### config.mk
export PLATFORM = ihp-sg13g2
export DESIGN_NAME = mem_access_seq_flat
export DESIGN_NICKNAME = d
export VERILOG_FILES = /design/src/rtl/mem_access_seq_if.sv /design/src/rtl/mem_access_seq.sv /design/src/flat_wrapper.sv
export SDC_FILE = /design/constraint.sdc
export NUM_CORES = 1
export LEC_CHECK = 0
export BUFFER_PORTS_ARGS = -buffer_cell sg13g2_buf_2
export CAP_MARGIN = 20
export CORE_ASPECT_RATIO = 0.7
export CORE_MARGIN = 18
export CORE_UTILIZATION = 25
export CTS_CLUSTER_SIZE = 4
export DETAILED_ROUTE_END_ITERATION = 6
export PLACE_DENSITY_LB_ADDON = 0.08
export SLEW_MARGIN = 20
export SYNTH_ARGS = -nofsm -noshare
export SYNTH_HDL_FRONTEND = slang
export SYNTH_SLANG_ARGS = --single-unit
export TNS_END_PERCENT = 20
### constraint.sdc
create_clock -name clk -period 2 [get_ports clk]
set_input_delay 0.4 -clock clk [delete_from_list [all_inputs] [get_ports clk]]
set_output_delay 0.4 -clock clk [all_outputs]
set_load 0.05 [all_outputs]
### src/rtl/mem_access_seq_if.sv
// Request/response bus between the control unit and mem_access_seq.
// The control unit owns the master modport; the sequencer owns the slave modport.
interface mem_access_seq_if;
  logic       reqValid;
  logic       reqReady;
  logic [1:0] reqOp;
  logic       reqIndirect;
  logic [7:0] reqAddr;
  logic [7:0] reqData;
  logic       respValid;
  logic [7:0] respData;
  logic       respErr;

  modport master (
    output reqValid, reqOp, reqIndirect, reqAddr, reqData,
    input  reqReady, respValid, respData, respErr
  );

  modport slave (
    input  reqValid, reqOp, reqIndirect, reqAddr, reqData,
    output reqReady, respValid, respData, respErr
  );
endinterface

### src/rtl/mem_access_seq.sv
// mem_access_seq: single-outstanding load/store sequencer in front of the
// 8-bit memory. Accepts one request at a time, drives the memory pins,
// waits out the fixed MEM_LATENCY and returns read data or a write ack.
// Indirect requests are resolved here: the pointer word is read first and
// the real access is issued at that pointer, so the memory only ever sees
// direct accesses.
//
// Optional feature: define MEM_ACCESS_COUNT_EN to enable accessCount, a
// CNT_W-bit count of completed, non-error transactions. Without the macro
// accessCount is tied to 0 and the port list is unchanged.
//
// Reset: resetN asserts asynchronously; its deassertion is expected to be
// synchronised to clk upstream of this block.
//
// Output timing: every output is a flop loaded on the edge that enters the
// state it belongs to, so a request accepted at edge T shows memStart in
// the cycle right after T, and a direct op shows respValid MEM_LATENCY+2
// cycles after T (indirect: 2*MEM_LATENCY+3, reserved op: 1).
module mem_access_seq #(
  parameter int MEM_LATENCY = 1,  // legal range 1..7
  parameter int CNT_W       = 16
) (
  input  logic             clk,
  input  logic             resetN,
  mem_access_seq_if.slave  req_bus,
  output logic             memStart,
  output logic [1:0]       memCntrl,
  output logic [7:0]       memAddr,
  output logic [7:0]       memDataIn,
  input  logic [7:0]       memDataOut,
  output logic [CNT_W-1:0] accessCount
);

  localparam logic [1:0] OP_RD      = 2'b01;
  localparam logic [1:0] OP_WR      = 2'b10;
  localparam logic [1:0] CNTRL_IDLE = 2'b00;

  // Counter reload: the memory data is valid MEM_LATENCY cycles after the
  // start pulse, and the wait state is entered one cycle after that pulse.
  localparam logic [2:0] WAIT_LOAD  = 3'(MEM_LATENCY - 1);

  typedef enum logic [2:0] {
    ST_IDLE      = 3'd0,
    ST_PTR_ISSUE = 3'd1,
    ST_PTR_WAIT  = 3'd2,
    ST_ISSUE     = 3'd3,
    ST_WAIT      = 3'd4,
    ST_RESP      = 3'd5
  } state_t;

  state_t     state_r;
  logic [2:0] wait_cnt_r;   // remaining cycles until memDataOut is valid
  logic [1:0] op_r;         // latched request op (only 01/10 reach ISSUE)
  logic [7:0] data_r;       // latched write data

  // Reserved encodings are anything that is neither a read nor a write.
  function automatic logic is_reserved(input logic [1:0] op);
    return (op != OP_RD) && (op != OP_WR);
  endfunction

  // Write data presented to the memory: latched data on writes, zero on reads.
  function automatic logic [7:0] issue_data(input logic [1:0] op, input logic [7:0] data);
    return (op == OP_WR) ? data : 8'h00;
  endfunction

  // Main sequencer FSM; all request/response and memory outputs are registered here.
  always_ff @(posedge clk or negedge resetN) begin
    if (!resetN) begin
      state_r           <= ST_IDLE;
      wait_cnt_r        <= 3'd0;
      op_r              <= 2'b00;
      data_r            <= 8'h00;
      req_bus.reqReady  <= 1'b1;
      req_bus.respValid <= 1'b0;
      req_bus.respData  <= 8'h00;
      req_bus.respErr   <= 1'b0;
      memStart          <= 1'b0;
      memCntrl          <= CNTRL_IDLE;
      memAddr           <= 8'h00;
      memDataIn         <= 8'h00;
    end else begin
      case (state_r)
        ST_IDLE: begin
          req_bus.respValid <= 1'b0;
          req_bus.respErr   <= 1'b0;
          memStart          <= 1'b0;
          memCntrl          <= CNTRL_IDLE;
          if (req_bus.reqValid && req_bus.reqReady) begin
            op_r             <= req_bus.reqOp;
            data_r           <= req_bus.reqData;
            req_bus.reqReady <= 1'b0;
            if (is_reserved(req_bus.reqOp)) begin
              // No memory access at all; answer with an error next cycle.
              req_bus.respValid <= 1'b1;
              req_bus.respErr   <= 1'b1;
              state_r           <= ST_RESP;
            end else if (req_bus.reqIndirect) begin
              // Fetch the pointer word first.
              memStart <= 1'b1;
              memCntrl <= OP_RD;
              memAddr  <= req_bus.reqAddr;
              state_r  <= ST_PTR_ISSUE;
            end else begin
              memStart  <= 1'b1;
              memCntrl  <= req_bus.reqOp;
              memAddr   <= req_bus.reqAddr;
              memDataIn <= issue_data(req_bus.reqOp, req_bus.reqData);
              state_r   <= ST_ISSUE;
            end
          end else begin
            req_bus.reqReady <= 1'b1;
            state_r          <= ST_IDLE;
          end
        end

        ST_PTR_ISSUE: begin
          memStart   <= 1'b0;
          memCntrl   <= CNTRL_IDLE;
          wait_cnt_r <= WAIT_LOAD;
          state_r    <= ST_PTR_WAIT;
        end

        ST_PTR_WAIT: begin
          if (wait_cnt_r == 3'd0) begin
            // Pointer word is valid now: it becomes the effective address.
            memStart  <= 1'b1;
            memCntrl  <= op_r;
            memAddr   <= memDataOut;
            memDataIn <= issue_data(op_r, data_r);
            state_r   <= ST_ISSUE;
          end else begin
            wait_cnt_r <= wait_cnt_r - 3'd1;
          end
        end

        ST_ISSUE: begin
          memStart   <= 1'b0;
          memCntrl   <= CNTRL_IDLE;
          wait_cnt_r <= WAIT_LOAD;
          state_r    <= ST_WAIT;
        end

        ST_WAIT: begin
          if (wait_cnt_r == 3'd0) begin
            if (op_r == OP_RD) begin
              req_bus.respData <= memDataOut;
            end else begin
              req_bus.respData <= req_bus.respData;
            end
            req_bus.respValid <= 1'b1;
            req_bus.respErr   <= 1'b0;
            state_r           <= ST_RESP;
          end else begin
            wait_cnt_r <= wait_cnt_r - 3'd1;
          end
        end

        ST_RESP: begin
          req_bus.respValid <= 1'b0;
          req_bus.respErr   <= 1'b0;
          req_bus.reqReady  <= 1'b1;
          state_r           <= ST_IDLE;
        end

        default: begin
          req_bus.respValid <= 1'b0;
          req_bus.respErr   <= 1'b0;
          req_bus.reqReady  <= 1'b1;
          memStart          <= 1'b0;
          memCntrl          <= CNTRL_IDLE;
          state_r           <= ST_IDLE;
        end
      endcase
    end
  end

`ifdef MEM_ACCESS_COUNT_EN
  // Count completed non-error transactions; wraps naturally at all-ones.
  always_ff @(posedge clk or negedge resetN) begin
    if (!resetN) begin
      accessCount <= '0;
    end else if (req_bus.respValid && !req_bus.respErr) begin
      accessCount <= accessCount + {{(CNT_W-1){1'b0}}, 1'b1};
    end else begin
      accessCount <= accessCount;
    end
  end
`else
  assign accessCount = '0;
`endif

endmodule

### src/flat_wrapper.sv
// flat-port wrapper written by rule: the top's interface ports become plain ports
module mem_access_seq_flat 
#(
  parameter int MEM_LATENCY = 1,                     
  parameter int CNT_W       = 16
)
  (clk, resetN, memStart, memCntrl, memAddr, memDataIn, memDataOut, accessCount, req_bus_reqValid, req_bus_reqOp, req_bus_reqIndirect, req_bus_reqAddr, req_bus_reqData, req_bus_reqReady, req_bus_respValid, req_bus_respData, req_bus_respErr);
  mem_access_seq_if req_bus_i ();
  input  logic clk;
  input  logic resetN;
  output logic memStart;
  output logic [1:0] memCntrl;
  output logic [7:0] memAddr;
  output logic [7:0] memDataIn;
  input  logic [7:0] memDataOut;
  output logic [CNT_W-1:0] accessCount;
  input wire logic [$bits(req_bus_i.reqValid)-1:0] req_bus_reqValid;
  input wire logic [$bits(req_bus_i.reqOp)-1:0] req_bus_reqOp;
  input wire logic [$bits(req_bus_i.reqIndirect)-1:0] req_bus_reqIndirect;
  input wire logic [$bits(req_bus_i.reqAddr)-1:0] req_bus_reqAddr;
  input wire logic [$bits(req_bus_i.reqData)-1:0] req_bus_reqData;
  output wire logic [$bits(req_bus_i.reqReady)-1:0] req_bus_reqReady;
  output wire logic [$bits(req_bus_i.respValid)-1:0] req_bus_respValid;
  output wire logic [$bits(req_bus_i.respData)-1:0] req_bus_respData;
  output wire logic [$bits(req_bus_i.respErr)-1:0] req_bus_respErr;
  assign req_bus_i.reqValid = req_bus_reqValid;
  assign req_bus_i.reqOp = req_bus_reqOp;
  assign req_bus_i.reqIndirect = req_bus_reqIndirect;
  assign req_bus_i.reqAddr = req_bus_reqAddr;
  assign req_bus_i.reqData = req_bus_reqData;
  assign req_bus_reqReady = req_bus_i.reqReady;
  assign req_bus_respValid = req_bus_i.respValid;
  assign req_bus_respData = req_bus_i.respData;
  assign req_bus_respErr = req_bus_i.respErr;
  mem_access_seq #(.MEM_LATENCY(MEM_LATENCY), .CNT_W(CNT_W)) u_core (.clk(clk), .resetN(resetN), .req_bus(req_bus_i), .memStart(memStart), .memCntrl(memCntrl), .memAddr(memAddr), .memDataIn(memDataIn), .memDataOut(memDataOut), .accessCount(accessCount));
endmodule
### Yosys cells after proc, flatten, opt, wreduce, memory -nomap -nowiden

Cells that the tools add are included.

| storage, ports and cells | value |
|---|---|
| flip-flop bits (word level) | 46 |
| bits in latches | 0 |
| bits in writable memories | 0 |
| bits in read-only memories | 0 |
| output and inout port bits | 46 |
| word-level logic and storage cells | 85 |
| memories | 0 |

| cells by class | value |
|---|---|
| $add $sub $neg | 1 |
| multipliers | 0 |
| divide/modulo/power cells | 0 |
| order comparisons | 0 |
| eq/ne operators | 16 |
| shift operators | 0 |
| muxes and demuxes | 35 |
| bitwise gates (word level) | 2 |
| reduce and logical (&&, ||, !) cells | 19 |

Operators by type and width:

| kind | number |
|---|---|
| 8-bit 2-to-1 mux | 9 |
| 8-bit case mux with 2 select lines | 2 |
| 3-bit 2-to-1 mux | 5 |
| 3-bit case mux with 5 select lines | 1 |
| 2-bit 2-to-1 mux | 5 |
| 2-bit AND reduction | 5 |
| 1-bit case mux with 3 select lines | 3 |
| 2-bit by 1-bit != test with 1-bit output, second input constant | 4 |
| 2-bit != test, second input constant | 4 |
| 1-bit 2-to-1 mux | 7 |
| 3-bit by 2-bit equality test with 1-bit output, second input constant | 2 |
| 3-bit equality test, second input constant | 2 |
| 3-bit zero test | 2 |
| 2-bit case mux with 3 select lines | 1 |
| 3-bit case mux with 2 select lines | 1 |
| 2-bit OR reduction | 3 |
| 5-bit AND reduction | 1 |
| 2-bit equality test, second input constant | 2 |
| 4-bit AND reduction | 1 |
| 2-bit nonzero test | 2 |
| 4-bit OR reduction | 1 |
| 3-bit by 1-bit equality test with 1-bit output, second input constant | 1 |
| 3-bit AND reduction | 1 |
| 3-bit OR reduction | 1 |
| other kinds (5) | 7 |

### Longest topological paths before layout

Gate-level depths: netlist of run 1.

| logic depth | value |
|---|---|
| depth in word-level cells | 6 |
| depth in mapped cells | 7 |
| depth with buffers taken out | 4 |

### Worst setup path after synthesis of run 1

Ideal clock, no wire load.

| timing | value |
|---|---|
| path type | in2reg |
| start point | input port req_bus_reqValid |
| end point | register u_core.memDataIn[0] |
| arrival time | 1.053 ns |
| slack | 0.824 ns |
| stages on the path | 5 |
| path buffers | 1 |
| path through | nor2b_1 nand4_1 o21ai_1 buf_8 mux2_1 |

| on the way | value |
|---|---|
| longest elaborated chain between the ends | 3 |

Ends and longest elaborated chain:

| what | line | text |
|---|---|---|
| start, declared | flat_wrapper.sv:17 | `input wire logic [$bits(req_bus_i.reqValid)-1:0] req_bus_reqValid;` |
| 1-bit logical AND | mem_access_seq.sv:88 | `if (req_bus.reqValid && req_bus.reqReady) begin` |
| 2-bit by 1-bit != test with 1-bit output (no source line) | - |  |
| 5-bit AND reduction (no source line) | - |  |
| end signal, assigned | mem_access_seq.sv:107 | `memDataIn <= issue_data(req_bus.reqOp, req_bus.reqData);` |
| end signal, assigned | mem_access_seq.sv:129 | `memDataIn <= issue_data(op_r, data_r);` |
| end, declared | mem_access_seq.sv:29 | `output logic [7:0] memDataIn,` |

Every way passes these cells.
A chain may end at the register's enable or synchronous reset.

### Worst setup path after layout of run 1

| timing | value |
|---|---|
| start point | register u_core.state_r[2] |
| end point | register u_core.memDataIn[7] |

| on the way | value |
|---|---|
| longest elaborated chain between the ends | 3 |

Ends and longest elaborated chain:

| what | line | text |
|---|---|---|
| start, declared | mem_access_seq.sv:51 | `state_t state_r;` |
| start signal, assigned | mem_access_seq.sv:69 | `state_r <= ST_IDLE;` |
| start signal, assigned | mem_access_seq.sv:96 | `state_r <= ST_RESP;` |
| start signal, assigned | mem_access_seq.sv:102 | `state_r <= ST_PTR_ISSUE;` |
| 3-bit by 2-bit equality test with 1-bit output / 3-bit zero test (equally long branches) | mem_access_seq.sv:82 | `case (state_r)` |
| 2-bit by 1-bit != test with 1-bit output (no source line) (tied with other cells) | - |  |
| 5-bit AND reduction (no source line) | - |  |

Parallel ways exist; a longest one is shown, timed or not.

==> results of run 1 <==
## cell usage after synthesis, drive strengths merged
cell    count
xor2        1
nor3        3
dfrbpq     46
o21ai      20
nor2b       8
nor2        7
mux2       42
and3        1
tielo       1
nand3       8
xnor2       1
and2        2
nand2      16
a22oi       3
nand4      11
a21oi       5
or2         3
inv         8
buf        28
a221oi      1
nand2b      3
a21o        3
## registers in the layout, indices dropped and copies added, names as in the netlist
register	count
u_core.memDataIn	8
u_core.req_bus.respValid	1
u_core.memStart	1
u_core.req_bus.reqReady	1
u_core.op_r	2
u_core.req_bus.respData	8
u_core.memCntrl	2
u_core.state_r	3
u_core.memAddr	8
u_core.wait_cnt_r	3
u_core.data_r	8
u_core.req_bus.respErr	1
## worst max-delay path by stage
stage	slack, ns	endpoint	from	cells after the start
final	0.59	u_core.memDataIn[7]	u_core.state_r[2]	4
after global routing	0.41	u_core.memDataIn[1]	u_core.state_r[2]	4
after CTS	0.53	u_core.memDataIn[3]	u_core.state_r[2]	4
after detailed placement	0.36	u_core.memDataIn[3]	req_bus_reqOp[1]	5
after global placement	0.39	u_core.memDataIn[2]	req_bus_reqOp[1]	5
after floorplan	0.82	u_core.memDataIn[0]	req_bus_reqValid	5
## worst max-delay path: stages (launching register included)
cell and delay, ns:
dfrbpq_1 0.24, nor3_2 0.24, nand4_1 0.23, o21ai_1 0.31, mux2_1 0.27
## report_power, final
part	total (mW)	internal [mW]	switching [mW]
combinational	1.58	0.611	0.970
sequential	1.98	1.83	0.155
clock	0.568	0.334	0.234
## per-layer routing
metal,GRT usage,up-vias,share of wire
Metal5,0,-,0
Metal1,-,934,-
Metal4,0,0,0.0035
Metal2,0.0944,770,0.46
Metal3,0.0875,6,0.54
## area by class of cell
class | count | area (um^2)
sequential | 46 | 2250
inverter | 8 | 43.5
fill | 1117 | 11400
multi-input combinational | 138 | 1680
clock inverter | 2 | 10.9
timing repair buffer | 80 | 689
clock buffer | 9 | 212
tie | 16 | 116
## through the flow
| stage | setup slack, ns | utilization |
|---|---|---|
| floorplan | 0.824 | - |
| global placement | 0.389 | 0.291 |
| detailed placement | 0.363 | 0.291 |
| CTS | 0.528 | 0.305 |
| global route | 0.408 | 0.305 |
| finish | 0.594 | 0.305 |
## cell families (layout without fill, tap and decap cells)
logic type             after synthesis  after routing
flip-flops                          46             46
other                                1             16
AO/OA/AOI/OAI                       32             32
multiplexers                        42             42
buffers and inverters               36             99
XOR/XNOR                             2              2
AND/OR/NAND/NOR                     62             62
==> impl_metrics.toml, run 1 <==
[outcome]
outcome = "finished, final reports clean"

[setup_path]
crit_arrival_ns = 1.46
r2r-end = "u_core.memDataIn[7]"
reg2reg_slack_ns = 0.59
required_ns = 2.05
cp-start-kind = "flip-flop"
endpoint_kind = "flip-flop"
r2r_cells = 4
path_class = "reg2reg"
cp_max_fo = 8
r2r_start = "u_core.state_r[2]"

[grt]
grt_max_degree = 9
antenna_found_initial = 0
grt_overflow = 0
grt_first_pass_wirelength_mm = 13.9
grt_pass1_vias = 2012
grt_usage = 0.0455

[synth]
seq_area_frac_synth = 0.531
synth_top_area_share = 0.531
ys_ff_latch = 46
yosysTopAreaCell = "dfrbpq_1"
synthTopCellsByArea = "dfrbpq_1 (53%), mux2_1 (18%), o21ai_1 (4.3%)"
syn_avg_cell_area_um2 = 19.2
synth_comb_area_leader = "multiplexers"
syn_area_um2 = 4240
synth_compound_area_frac = 0.0736
synth_cells = 221
yosys.area_share.simple = 0.135
synthXorXnorAreaFrac = 0.00685
yosys_warnings = 1
synthMuxAreaShare = 0.180
synth_cell_types = 29

[timing]
period_share = 0.703
tns_ns = 0
hold_viol = 0
min_period_ns = 1.41
hold_ws_ns = 0.304
tightest_slew_ns = 0.606
max_freq_mhz = 711
finClkSkew_ns = 0.00512
slew_viol_final = 0
rsz0062_at_grt = "no"
setup_viol = 0
maxSlewHeadroom = 0.758
drv_fanout = 0

[floorplan]
die_area_um2 = 27800
die_x_um = 192
start_util = 0.258
die-height_um = 145
io_pins = 76
fp.coreArea_um2 = 16400
row_count = 28
taps = 0

[route]
drt_first_pass_iters = 3
drtIter0Drc = 47
viasPerCell = 5.72
wl_metal3_mm = 4.90
wl_mm = 9.08
vias = 1710
wl_metal4_um = 32
drt-wirelength-per-cell_um = 30.4
drc_errors = 0
drtAntennaViolNets = 0
wirelength_metal2_mm = 4.14

[power_and_ir_drop]
ir_drop_mv = 5.93
p_leak_nw = 733
power_mw = 4.13
power.density_nw_per_um2 = 826

[cells_and_area]
nets = 329
drive_gt1_frac = 0.251
layout.cells.non_filler = 299
mostFrequentLayoutCell = "buf_2"
antenna_cells = 0
layout_common_cells = "buf_2 (60), dfrbpq_1 (46), mux2_1 (42), o21ai_1 (20), buf_1 (20)"
area_growth_pct = 18.0
design_area_um2 = 5000

[min_path]
hold-path-cell-count = 2
min_from = "u_core.memCntrl[1]"
hold_class = "reg2reg"
hold_end = "u_core.memCntrl[1]"

[cts]
clock_latency_ns = 0.18
post-cts-setup-buffers = 0
clk_path_buf_depth = 2
cts_sinks = 46
cts_tree = "done"
numCtsBuffers = 9
clock-root-buffer = "buf_8"
hold_buffers = 0
post_cts_resized = 0
clkTransAtPathRegs_ns = 0.03
htree_levels = 3

[place]
gp_congestion = 0.513
numPortBuffers = 59
dp.cells = 288
postPlaceCellArea_um2 = 4780
dp_hpwl_mm = 7.24

[run]
cap_violations = 0
Note: power is estimated with default switching activity, not from simulation.
==> run 2: changes to the inputs <==
==> constraint.sdc (replaced) <==
create_clock -name clk -period 1.3 [get_ports clk]
set_input_delay 0.26 -clock clk [delete_from_list [all_inputs] [get_ports clk]]
set_output_delay 0.26 -clock clk [all_outputs]
set_load 0.05 [all_outputs]
==> run 2 against run 1 <==
Highest routed layer unchanged; final cell count increased by 3.3%; register-to-register slack got worse by 0.44 ns; first-iteration DRC count is 34% higher; non-clock buffer count up 10; via count up 2.8%; clock power up 55%; cell area up 3.0%; critical path depth grew 1; maximum frequency rose by 22%; largest power group unchanged; clock-buffer cell count unchanged.
==> impl_metrics.toml, run 2 (same netlist as run 1, synthesis figures left out) <==
[place]
gp_congestion = 0.513
dp_hpwl_mm = 7.22
postPlaceCellArea_um2 = 4930
numPortBuffers = 59

[timing]
period_share = 0.883
min_period_ns = 1.15
max_freq_mhz = 871
hold_viol = 0
drv_fanout = 0
finClkSkew_ns = 0.00309
maxSlewHeadroom = 0.855
tightest_slew_ns = 0.365
setup_viol = 0
slew_viol_final = 0
tns_ns = 0
rsz0062_at_grt = "no"

[setup_path]
reg2reg_slack_ns = 0.15
required_ns = 1.36
r2r_cells = 5
path_delay_family = "simple AND/OR/NAND/NOR gates"
r2r-end = "u_core.req_bus.respData[3]"
cp_num_buf_inv = 1
cpMaxStageDelayCell = "dfrbpq_1"
path_class = "reg2reg"
crit_arrival_ns = 1.20
worstPathCellList = "nor3_2 -> nor2b_2 -> nand4_1 -> buf_2 -> mux2_1"
endpoint = "u_core.req_bus.respData[3]"
endpoint_kind = "flip-flop"
r2r_start = "u_core.wait_cnt_r[1]"
worst_path_largest_cell_delay_ns = 0.23
cp_max_fo = 8
cp.depth = 5
startpoint = "u_core.wait_cnt_r[1]"
cp-start-kind = "flip-flop"

[route]
drc_errors = 0
wl_mm = 9.05
drtAntennaViolNets = 0
drt-wirelength-per-cell_um = 29.3
drtIter0Drc = 63
viasPerCell = 5.69
vias = 1758
drt_first_pass_iters = 4

[cells_and_area]
antenna_cells = 0
layout_common_cells = "buf_2 (63), dfrbpq_1 (46), mux2_1 (42), buf_1 (21), o21ai_1 (20)"
design_area_um2 = 5150
mostFrequentLayoutCell = "buf_2"
drive_gt1_frac = 0.272
fin_util = 0.314
nFillCells = 1104
area_growth_pct = 21.5
nets = 339

[grt]
grt_max_degree = 9
grt_first_pass_wirelength_mm = 13.8
antenna_found_initial = 0
grt_overflow = 0
grt_pass1_vias = 2041
grt_usage = 0.0452

[run]
cap_violations = 0

[floorplan]
start_util = 0.258
die-height_um = 145
io_pins = 76
die_area_um2 = 27800
fp.coreArea_um2 = 16400
die_x_um = 192
taps = 0
row_count = 28

[cts]
clk_path_buf_depth = 2
clkTransAtPathRegs_ns = 0.03
cts_tree = "done"
post-cts-setup-buffers = 0
numCtsBuffers = 9
htree_levels = 3
clock-root-buffer = "buf_8"
clock_latency_ns = 0.17
cts_sinks = 46
hold_buffers = 0
post_cts_resized = 0

[min_path]
hold-path-cell-count = 2
hold_class = "in2reg"

[power_and_ir_drop]
ir_drop_mv = 6.66
p_leak_nw = 729
power.density_nw_per_um2 = 1250

[outcome]
outcome = "finished, final reports clean"
-- run 2: cell count changes in the layout (fill, tap and decap cells not counted), sizes merged --
| cell | before | now |
|---|---|---|
| buf | 89 | 99 |
-- run 2: cell type report --
| class | instances | area (um^2) | share of cell area |
|---|---|---|---|
| flip-flops and latches | 46 | 2250 | 0.437 |
| clock inverters | 2 | 10.9 | 0.00211 |
| repair buffers | 90 | 838 | 0.163 |
| clock buffers | 9 | 212 | 0.0412 |
| inverters | 8 | 43.5 | 0.00845 |
| multi-input cells | 138 | 1680 | 0.325 |
| tie cells | 16 | 116 | 0.0225 |
-- run 2: routing by layer --
metal | share of wire | vias up | track usage | routed length [um]
Metal5 | 0 | - | 0 | 0
Metal4 | 0.0062 | 0 | 0 | 56
Metal3 | 0.53 | 10 | 0.0876 | 4790
Metal2 | 0.46 | 796 | 0.0930 | 4200
Metal1 | - | 952 | - | -
-- run 2: power breakdown --
part	internal (mW)	switching [mW]
Sequential	2.81	0.216
Clock	0.514	0.367
Combinational	1.03	1.52
Total	4.35	2.10
-- run 2: how the worst min path moves through the flow --
stage / startpoint / to
after floorplan: u_core.wait_cnt_r[2] / u_core.wait_cnt_r[2]
after global placement: u_core.memCntrl[1] / u_core.memCntrl[1]
after detailed placement: u_core.memCntrl[0] / u_core.memCntrl[0]
after CTS: memDataOut[7] / u_core.req_bus.respData[7]
after global routing: memDataOut[6] / u_core.req_bus.respData[6]
final: memDataOut[6] / u_core.req_bus.respData[6]
-- run 2: worst register-to-register path: cells and delay by family, from the launching register on --
kind | cells | stage delay [ns]
simple gates | 3 | 0.48
flops | 1 | 0.23
buf+inv | 1 | 0.17
mux | 1 | 0.16
-- run 2: through the flow --
| step | hold WS (ns) | worst slack, ns | power [mW] | instances |
|---|---|---|---|---|
| floorplan | 0.297 | 0.264 | 4.77 | 236 |
| finish | 0.286 | 0.152 | 6.45 | 309 |
| global route | 0.269 | 0.0296 | 6.82 | 309 |
| global placement | 0.297 | 0.0953 | 5.65 | 298 |
| detailed placement | 0.287 | 0.0688 | 5.64 | 298 |
| CTS | 0.270 | 0.121 | 6.55 | 309 |
==> run 3: changes to the inputs <==
--- a/config.mk
+++ b/config.mk
@@ -13,6 +13,7 @@
 export CTS_CLUSTER_SIZE = 4
 export DETAILED_ROUTE_END_ITERATION = 6
 export PLACE_DENSITY_LB_ADDON = 0.08
+export RECOVER_POWER = 100
 export SLEW_MARGIN = 20
 export SYNTH_ARGS = -nofsm -noshare
 export SYNTH_HDL_FRONTEND = slang
==> run 3 against run 2 <==
Combinational power fell by 6%; first-iteration DRC count rose by 7.9%; clock-buffer cell count did not move.
==> impl_metrics.toml, run 3 (same netlist as run 1, synthesis figures left out) <==
[cts]
cts_sinks = 46
numCtsBuffers = 9
clkTransAtPathRegs_ns = 0.03
post_cts_resized = 0
post-cts-setup-buffers = 0
htree_levels = 3
clock_latency_ns = 0.17
cts_tree = "done"
clock-root-buffer = "buf_8"
hold_buffers = 0
clk_path_buf_depth = 2

[timing]
setup_viol = 0
hold_viol = 0
tns_ns = 0
rsz0062_at_grt = "no"
drv_fanout = 0
max_freq_mhz = 870
slew_viol_final = 0
maxSlewHeadroom = 0.856
fin_ws_ns = 0.151
min_period_ns = 1.15
finClkSkew_ns = 0.00353
period_share = 0.884
tightest_slew_ns = 0.362

[route]
drt-wirelength-per-cell_um = 29.2
wl_metal4_um = 13
drtIter0Drc = 68
wl_metal3_mm = 4.80
drt_first_pass_iters = 4
drtAntennaViolNets = 0
viasPerCell = 5.70
drc_errors = 0
wirelength_metal2_mm = 4.21
vias = 1761
wl_mm = 9.02

[floorplan]
taps = 0
io_pins = 76
row_count = 28
die-height_um = 145
fp.coreArea_um2 = 16400
die_x_um = 192
start_util = 0.258
die_area_um2 = 27800

[place]
dp.cells = 298
gp_congestion = 0.513
dp_slack_ns = 0.0688
dp_hpwl_mm = 7.22
numPortBuffers = 59

[setup_path]
r2r_start = "u_core.wait_cnt_r[1]"
endpoint_kind = "flip-flop"
reg2reg_slack_ns = 0.15
path_class = "reg2reg"
crit_arrival_ns = 1.20
cp_max_fo = 8
r2r_cells = 5
r2r-end = "u_core.req_bus.respData[0]"
cp-start-kind = "flip-flop"
required_ns = 1.36

[cells_and_area]
fin_util = 0.307
nets = 339
layout.cells.non_filler = 309
mostFrequentLayoutCell = "buf_1"
drive_gt1_frac = 0.155
layout_common_cells = "buf_1 (57), dfrbpq_1 (46), mux2_1 (42), buf_2 (32), o21ai_1 (20)"
area_growth_pct = 18.9
nFillCells = 1121
antenna_cells = 0

[grt]
grt_overflow = 0
grt_first_pass_wirelength_mm = 13.8
antenna_found_initial = 0
grt_usage = 0.0452
grt_max_degree = 9
grt_pass1_vias = 2041

[power_and_ir_drop]
p_leak_nw = 730
ir_drop_mv = 8.63
power.density_nw_per_um2 = 1250

[min_path]
min_from = "memDataOut[6]"
hold_end = "u_core.req_bus.respData[6]"
hold_class = "in2reg"
hold-path-cell-count = 2

[run]
cap_violations = 0

[outcome]
outcome = "finished, final reports clean"
## run 3: how the worst max path moves through the flow
stage / slack [ns] / cells after the start / endpoint / startpoint
final: 0.15 / 5 / u_core.req_bus.respData[0] / u_core.wait_cnt_r[1]
after global routing: 0.02 / 5 / u_core.memDataIn[5] / u_core.state_r[2]
after CTS: 0.12 / 5 / u_core.req_bus.respData[0] / u_core.wait_cnt_r[1]
after floorplan: 0.26 / 5 / u_core.memDataIn[0] / req_bus_reqValid
after global placement: 0.1 / 6 / u_core.memDataIn[2] / req_bus_reqOp[1]
after detailed placement: 0.07 / 6 / u_core.memDataIn[6] / req_bus_reqOp[1]
## run 3: layer usage
metal | GRT usage | share of wire | vias up
Metal1 | - | - | 952
Metal2 | 0.0930 | 0.47 | 803
Metal5 | 0 | 0 | -
Metal4 | 0 | 0.0014 | 0
Metal3 | 0.0876 | 0.53 | 6
## run 3: area by class of cell
class	instances	area [um^2]	share of cell area
sequential	46	2250	0.447
inverter	8	43.5	0.00864
tie	16	116	0.0230
multi-input combinational	138	1680	0.333
clock buffer	9	212	0.0421
clock inverter	2	10.9	0.00216
timing repair buffer	90	728	0.144
## run 3: through the flow
step                      area (um^2)  hold WS, ns  total power [mW]
after floorplan                  4350        0.297              4.77
after global placement           4930        0.297              5.65
after detailed placement         4930        0.287              5.64
after CTS                        5150        0.270              6.55
after global routing             5040        0.269              6.66
final                            5040        0.285              6.29
## run 3: where the power goes
| part | switching (mW) | internal [mW] |
|---|---|---|
| clock | 0.366 | 0.513 |
| sequential | 0.212 | 2.81 |
| combinational | 1.51 | 0.873 |
| total | 2.09 | 4.20 |
## run 3: critical path: stages (launching register included)
cell	delay, ns
dfrbpq_1	0.23
nor3_2	0.18
nor2b_2	0.17
nand4_1	0.13
buf_2	0.17
mux2_1	0.16
